==> config.mk <==
export PLATFORM = ihp-sg13g2
export DESIGN_NAME = if_fetch_flat
export DESIGN_NICKNAME = d
export VERILOG_FILES = /design/src/rtl/if_fetch_if.sv /design/src/rtl/if_fetch.sv /design/src/flat_wrapper.sv
export SDC_FILE = /design/constraint.sdc
export NUM_CORES = 1
export LEC_CHECK = 0
export BUFFER_PORTS_ARGS = -buffer_cell sg13g2_buf_2
export CAP_MARGIN = 30
export CORE_MARGIN = 20
export CORE_UTILIZATION = 48
export DETAILED_ROUTE_END_ITERATION = 16
export PLACE_DENSITY = 0.78
export SYNTH_ARGS = -nofsm -noshare
export SYNTH_HDL_FRONTEND = slang
export SYNTH_SLANG_ARGS = --single-unit
==> constraint.sdc <==
create_clock -name clk -period 1.6 [get_ports clk]
set_clock_uncertainty 0.1 [all_clocks]
set_input_delay 0.08 -clock clk [delete_from_list [all_inputs] [get_ports clk]]
set_output_delay 0.08 -clock clk [all_outputs]
set_load 0.02 [all_outputs]
==> src/rtl/if_fetch_if.sv <==
// Fetch-stage bus bundle: instruction-memory read port, decode handshake and
// downstream redirect.
//   master (if_fetch): drives imem_req/imem_addr and the inst_* payload,
//                      receives imem_rvalid/imem_rdata, inst_ready, redirect.
//   slave  (memory + decode side): the mirror image.
interface if_fetch_if #(
  parameter int unsigned XLEN = 32
);
  // Instruction memory read port
  logic            imem_req;
  logic [XLEN-1:0] imem_addr;
  logic            imem_rvalid;
  logic [31:0]     imem_rdata;

  // Decode handshake and payload
  logic            inst_valid;
  logic            inst_ready;
  logic [31:0]     inst;
  logic [XLEN-1:0] inst_pc;
  logic [XLEN-1:0] inst_pcplus4;

  // Taken branch/jump from downstream
  logic            redirect;
  logic [XLEN-1:0] redirect_target;

  modport master (
    output imem_req, imem_addr, inst_valid, inst, inst_pc, inst_pcplus4,
    input  imem_rvalid, imem_rdata, inst_ready, redirect, redirect_target
  );

  modport slave (
    input  imem_req, imem_addr, inst_valid, inst, inst_pc, inst_pcplus4,
    output imem_rvalid, imem_rdata, inst_ready, redirect, redirect_target
  );
endinterface

==> src/rtl/if_fetch.sv <==
// Instruction-fetch stage. Owns the PC, keeps at most one instruction-memory
// read outstanding, hands each fetched word (with its PC and PC+4) to decode
// over a valid/ready handshake and squashes wrong-path fetches on redirect.
// Ports:
//   clk  - clock, all state updates on the rising edge
//   rst  - synchronous active-high reset
//   bus  - if_fetch_if.master: imem_* read port, inst_* decode handshake,
//          redirect/redirect_target
module if_fetch #(
  parameter int unsigned     XLEN     = 32,
  parameter logic [XLEN-1:0] RESET_PC = '0
) (
  input  logic       clk,
  input  logic       rst,
  if_fetch_if.master bus
);

  localparam logic [31:0]     NOP_INST   = 32'h0000_0013;
  localparam logic [XLEN-1:0] PC_STEP    = XLEN'(4);
  localparam logic [XLEN-1:0] ALIGN_MASK = ~XLEN'(3);

  // REQ: issue read; WAIT: read in flight; HOLD: word offered to decode;
  // DROP: in-flight read was made wrong-path by a redirect.
  typedef enum logic [1:0] {
    S_REQ  = 2'd0,
    S_WAIT = 2'd1,
    S_HOLD = 2'd2,
    S_DROP = 2'd3
  } state_e;

  state_e          state_q, state_d;
  logic [XLEN-1:0] pc_q, pc_d;
  logic [31:0]     inst_q, inst_d;
  logic [XLEN-1:0] inst_pc_q, inst_pc_d;
  logic [XLEN-1:0] inst_pcplus4_q, inst_pcplus4_d;
  logic [XLEN-1:0] target_c;
  logic            req_c;
  logic            valid_c;

  // No compressed support: targets are forced to word alignment.
  assign target_c = bus.redirect_target & ALIGN_MASK;

  // State and payload registers
  always_ff @(posedge clk) begin
    if (rst) begin
      state_q        <= S_REQ;
      pc_q           <= RESET_PC;
      inst_q         <= NOP_INST;
      inst_pc_q      <= RESET_PC;
      inst_pcplus4_q <= RESET_PC + PC_STEP;
    end else begin
      state_q        <= state_d;
      pc_q           <= pc_d;
      inst_q         <= inst_d;
      inst_pc_q      <= inst_pc_d;
      inst_pcplus4_q <= inst_pcplus4_d;
    end
  end

  // Next-state, PC update and handshake strobes
  always_comb begin
    state_d        = state_q;
    pc_d           = pc_q;
    inst_d         = inst_q;
    inst_pc_d      = inst_pc_q;
    inst_pcplus4_d = inst_pcplus4_q;
    req_c          = 1'b0;
    valid_c        = 1'b0;

    case (state_q)
      S_REQ: begin
        if (bus.redirect) begin
          pc_d = target_c;
        end else begin
          req_c   = 1'b1;
          state_d = S_WAIT;
        end
      end

      S_WAIT: begin
        if (bus.redirect) begin
          pc_d = target_c;
          // Response already here is simply dropped; otherwise wait it out.
          state_d = bus.imem_rvalid ? S_REQ : S_DROP;
        end else if (bus.imem_rvalid) begin
          inst_d         = bus.imem_rdata;
          inst_pc_d      = pc_q;
          inst_pcplus4_d = pc_q + PC_STEP;
          state_d        = S_HOLD;
        end
      end

      S_DROP: begin
        if (bus.redirect) begin
          pc_d = target_c;
        end
        // The stale response retires the outstanding read.
        if (bus.imem_rvalid) begin
          state_d = S_REQ;
        end
      end

      S_HOLD: begin
        valid_c = ~bus.redirect;
        if (bus.redirect) begin
          pc_d    = target_c;
          state_d = S_REQ;
        end else if (bus.inst_ready) begin
          pc_d    = pc_q + PC_STEP;
          state_d = S_REQ;
        end
      end

      default: begin
        state_d = S_REQ;
      end
    endcase
  end

  // Strobes are masked during reset so nothing leaks out of an aborted state.
  assign bus.imem_req     = req_c & ~rst;
  assign bus.imem_addr    = pc_q;
  assign bus.inst_valid   = valid_c & ~rst;
  assign bus.inst         = inst_q;
  assign bus.inst_pc      = inst_pc_q;
  assign bus.inst_pcplus4 = inst_pcplus4_q;

endmodule

==> src/flat_wrapper.sv <==
// flat-port wrapper written by rule: the top's interface ports become plain ports
module if_fetch_flat 
#(
  parameter int unsigned     XLEN     = 32,
  parameter logic [XLEN-1:0] RESET_PC = '0
)
  (clk, rst, bus_imem_req, bus_imem_addr, bus_inst_valid, bus_inst, bus_inst_pc, bus_inst_pcplus4, bus_imem_rvalid, bus_imem_rdata, bus_inst_ready, bus_redirect, bus_redirect_target);
  if_fetch_if #(.XLEN(XLEN)) bus_i ();
  input  logic clk;
  input  logic rst;
  output wire logic [$bits(bus_i.imem_req)-1:0] bus_imem_req;
  output wire logic [$bits(bus_i.imem_addr)-1:0] bus_imem_addr;
  output wire logic [$bits(bus_i.inst_valid)-1:0] bus_inst_valid;
  output wire logic [$bits(bus_i.inst)-1:0] bus_inst;
  output wire logic [$bits(bus_i.inst_pc)-1:0] bus_inst_pc;
  output wire logic [$bits(bus_i.inst_pcplus4)-1:0] bus_inst_pcplus4;
  input wire logic [$bits(bus_i.imem_rvalid)-1:0] bus_imem_rvalid;
  input wire logic [$bits(bus_i.imem_rdata)-1:0] bus_imem_rdata;
  input wire logic [$bits(bus_i.inst_ready)-1:0] bus_inst_ready;
  input wire logic [$bits(bus_i.redirect)-1:0] bus_redirect;
  input wire logic [$bits(bus_i.redirect_target)-1:0] bus_redirect_target;
  assign bus_imem_req = bus_i.imem_req;
  assign bus_imem_addr = bus_i.imem_addr;
  assign bus_inst_valid = bus_i.inst_valid;
  assign bus_inst = bus_i.inst;
  assign bus_inst_pc = bus_i.inst_pc;
  assign bus_inst_pcplus4 = bus_i.inst_pcplus4;
  assign bus_i.imem_rvalid = bus_imem_rvalid;
  assign bus_i.imem_rdata = bus_imem_rdata;
  assign bus_i.inst_ready = bus_inst_ready;
  assign bus_i.redirect = bus_redirect;
  assign bus_i.redirect_target = bus_redirect_target;
  if_fetch #(.XLEN(XLEN), .RESET_PC(RESET_PC)) u_core (.clk(clk), .rst(rst), .bus(bus_i));
endmodule
Word level (Yosys, flattened, before mapping)
Index checks and enable logic that the tools add are counted.

operators by class
  multiplexer cells = 15
  equality and inequality tests = 8
  add/sub/neg operators = 1
  bitwise operators = 4
  reduce and logical (&&, ||, !) cells = 5

operator list
  kind                     number
  $mux W32                 3
  $pmux W32 S2             1
  $add A32 B3 Y32 const B  1
  $mux W2                  7
  $pmux W2 S4              1
  $ne A3 B3 Y1 const B     2
  $eq A2 B2 Y1 const B     2
  $ne A2 B2 Y1 const B     2
  $reduce_and A4 Y1        1
  $mux W1                  3
  $reduce_and A3 Y1        1
  $reduce_or A3 Y1         1
  $and A1 B1 Y1            2
  $eq A2 B1 Y1 const B     1
  $logic_not A2 Y1         1
  $ne A2 B1 Y1 const B     1
  $not A1 Y1               2
  $reduce_and A2 Y1        1

word-level totals
  bits of input ports = 69
  register bits = 130
  output and inout bits = 130
  word-level logic and storage cells = 38

Depth between registers and ports, before layout
  word-level depth = 4
  gate-level depth with buffers = 8
  gate-level depth less buffers = 5

Least setup slack after synthesis
Ideal clock, no wire load.

  path type = register -> register
  from = reg u_core.pc_q[17] (netlist: u_core.bus.imem_addr[17])
  to = reg u_core.pc_q[22] (netlist: u_core.bus.imem_addr[22])
  stages on the path, launching flop included = 8
  path buffers = 2
  arrival = 1335 ps
  path slack = 36 ps
  clock period less this slack = 1564 ps
  path through = dfrbpq_1 > buf_16 > nand4_1 > or4_2 > buf_1 > nor4_1 > mux2_1 > nor3_1

between the ends
  cells in the longest elaborated chain, start to end = 4

ends and longest elaborated chain
  element                 RTL line         source
  from (decl)             if_fetch.sv:32   logic [XLEN-1:0] pc_q, pc_d;
  from (signal assigned)  if_fetch.sv:53   pc_q <= pc_d;
  $add A32 B3 Y32         if_fetch.sv:109  pc_d = pc_q + PC_STEP;
  $mux W32                if_fetch.sv:108  end else if (bus.inst_ready) begin
  $mux W32                if_fetch.sv:105  if (bus.redirect) begin
  $pmux W32 S2            if_fetch.sv:70   case (state_q)

No other way between the ends. The select of a mux whose other input is x is not followed.
A chain may end at the register's enable or synchronous reset.

Worst setup path after layout
  from = reg u_core.pc_q[3] (netlist: u_core.bus.imem_addr[3])
  to = reg u_core.pc_q[4] (netlist: u_core.bus.imem_addr[4])

The elaborated chain is that of the path after synthesis.

==> run metrics <==
status=finished with violations; failing checks=max-fanout violations; synthesized area per cell=16.0 um2; share of cells above drive strength 1=0.224; Placed Instances=1083; Num CTS Buffers=a little under 50; Crit path max-delay family=buffers and inverters; Psw=about 1.6 mW; dominant cells by area after synthesis=dfrbpq_1 52%, nand2_1 9.7%, a21oi_1 7.4%; peak supply drop=0.0124 V; Fin. Hold Viols=0; IO Port Bufs=190; Yosys reg bits=roughly 120; switching power share of the total=0.179; clock power share=0.453; largest stage delay on the critical path=about 0.37 ns; Area Growth Syn to Fin=47.2%; wire per inst=approximately 27 um; Synth warnings=1; Syn Std Cell Area=between 10000 and 15000 um2; Metal4 GRT Util=0.00815; kind of end point of the critical path=flip-flop; final wirelength=~33000 um; P per Cell Area=about 540 nW/um2; Yosys cell types=33; Cell Int Power=7.58 mW; combinational power share=0.074; largest net degree at the start of global routing=17; post-synth top area share=0.519; Layout Utilization=0.732; Flop pwr share=0.473; routability cong.=about 0.56; Die Area=between 30000 and 40000 um2; Nets=roughly 1300; Die W=196 um; via count=approximately 6700; crit start category=flip-flop; num rows=40; CP Cell Sequence=buf_1 > nand2_1 > nor4_1 > a21o_1 > a22oi_1 > nor2_1 > dlygate4sd3_1; max-fanout violation count=1; Placed Area=approximately 14000 um2; HPWL Detailed=23500 um; Worst-Margin Slew=around 0.34 ns; Pwr Total=between 9 and 10 mW; first-pass GRT wire length=just under 50000 um; Fmax=between 600 and 700 MHz; worst skew pair latency=between 0.3 and 0.4 ns; HP Class=in -> reg; WP buf/inv=2; Metal3 usage=0.172; RSZ-0062 raised after global routing=yes; vias in the first global route=6656; hold slack=approximately 0.029 ns; # DRC=0; Leakage=roughly 530 nW; H-tree depth=5; core footprint=roughly 24000 um2; DRT Pass-1 Iters=5; diode count=0; initial antenna violation count=0; average vias per placed instance=between 5 and 6; clk buf depth=3; Slew Limit Fails=0; fin area=roughly 17000 um2; total congestion overflow=0; final worst slack=around 0.086 ns; headroom to the max-slew limit=0.866; Slowest-stage cell, CP=dlygate4sd3_1; final worst-path cycle share=0.946; largest area contributor in the netlist=dfrbpq_1; Setup TNS=0 ns; sequential area share after synthesis=0.519; max cap viols=0; Clock Tree Root=buf_8; minimum clock period=between 1.5 and 2 ns; CTS sink cnt=~120; non-filler cells, final=between 1000 and 1500; synthesized instance count=between 700 and 800; Reg clk slew, reported paths=about 0.03 ns; Tap Count=0; number of I/O pins=a little under 200; Setup CP Type=reg -> reg; busiest layer in global routing=Metal2; initial drt markers=between 300 and 400; CP max FO=6; CTS tree=done; Critical Path RT=between 1.5 and 2 ns; final setup violation count=0; Post-Place Worst Slack=between 0.06 and 0.07 ns; Die Ht=between 150 and 200 um; Data arrival, critical path=between 1.5 and 2 ns; Metal2 usage=0.282; Initial Util=0.497; ANT nets after route=0; Tot GR Track Use=0.112
-- cell families after synthesis --
| group | count (synthesis) | synth area share |
|---|---|---|
| DFF | 124 | 0.519 |
| AOI/OAI and AO/OA | 158 | 0.128 |
| xor gates and xnor gates | 37 | 0.0459 |
| and+or+nand+nor | 316 | 0.226 |
| buffers and inverters | 87 | 0.0700 |
| muxes | 6 | 0.00931 |
| other | 2 | 0.00124 |
-- cell usage in the layout, fill, tap and decap left out, types with 2 or more instances in the layout --
cell type	instances
buf_4	4
buf_2	204
dfrbpq_2	3
inv_1	13
xor2_1	18
nand3_1	19
nor2b_1	7
o21ai_1	49
or2_1	2
and3_1	4
nor3_1	23
a221oi_1	9
tielo	6
a21oi_1	96
nand4_1	11
nand2b_1	4
mux2_1	6
nand2_1	155
tiehi	124
buf_1	102
nand2_2	2
nor4_2	6
and2_1	10
dlygate4sd3_1	70
dfrbpq_1	121
buf_16	16
nor2_1	55
nor4_1	9
xnor2_1	19
a22oi_1	2
buf_8	34
and4_1	5
a21o_1	2
-- registers in the layout, indices dropped and copies added, names as in the netlist --
name                     count
u_core.state_q               2
u_core.bus.inst_pc          30
u_core.bus.inst_pcplus4     30
u_core.bus.imem_addr        30
u_core.bus.inst             32
-- synthesized netlist by cell type (all sizes together) --
cell,n
and2,10
xor2,18
nor4,15
nand3b,1
mux2,6
or2,2
a221oi,9
dfrbpq,124
a21o,2
nor3,24
nand3,19
nor2b,7
o21ai,49
or4,1
nor2,56
a22oi,2
nand4,11
and3,4
nand2,157
tielo,1
buf,78
nand2b,4
tiehi,1
a21oi,96
xnor2,19
and4,5
inv,9
-- final timing paths --
kind / from / to / slack (ns) / depth (start not counted)
worst max-delay path: u_core.bus.imem_addr[3] / u_core.bus.imem_addr[4] / 0.09 / 7
worst min-delay path: bus_redirect / u_core.bus.imem_addr[9] / 0.03 / 4
worst max register to register: u_core.bus.imem_addr[3] / u_core.bus.imem_addr[4] / 0.09 / 7
worst min register to register: u_core.bus.inst_pc[3] / u_core.bus.inst_pc[3] / 0.20 / 2
-- power by group through the flow --
| stage | Sequential (mW) | Combinational (mW) | Clock [mW] |
|---|---|---|---|
| after global routing | 4.37 | 0.739 | 4.36 |
| after CTS | 4.36 | 0.665 | 4.18 |
| final | 4.36 | 0.683 | 4.18 |
| after floorplan | 4.44 | 0.289 | 0 |
| after detailed placement | 4.39 | 0.552 | 0 |
| after global placement | 4.39 | 0.543 | 0 |
-- layout make-up --
type / count / area [um2]
Clock buffer: 49 / 1500
Clock inverter: 4 / 21.8
Fill cell: 1032 / 6300
Inverter: 9 / 49.0
Multi-Input combinational cell: 517 / 4800
Sequential cell: 124 / 6080
Tie cell: 130 / 943
Timing Repair Buffer: 381 / 3820
-- metal layers --
layer	part of all wire	vias to the layer above	wire, um
Metal1	-	3392	-
Metal2	0.51	3052	16800
Metal3	0.43	275	14300
Metal4	0.059	7	1950
Metal5	0.0013	-	42
-- worst reg2reg max path, stage delays in order (launching register included) --
cell and delay, ns:
dfrbpq_1 0.20, buf_1 0.17, nand2_1 0.16, nor4_1 0.14, a21o_1 0.11, a22oi_1 0.07, nor2_1 0.07, dlygate4sd3_1 0.37
-- what timing repair did --
item,4_1_cts,5_1_grt
hold buffers,70,0
pin swaps,1,5
setup buffers,2,7
endpoints found under the hold margin,75,0
resized for setup,1,6
setup endpoints to repair,2,22
Note: power is estimated with default switching activity, not from simulation.
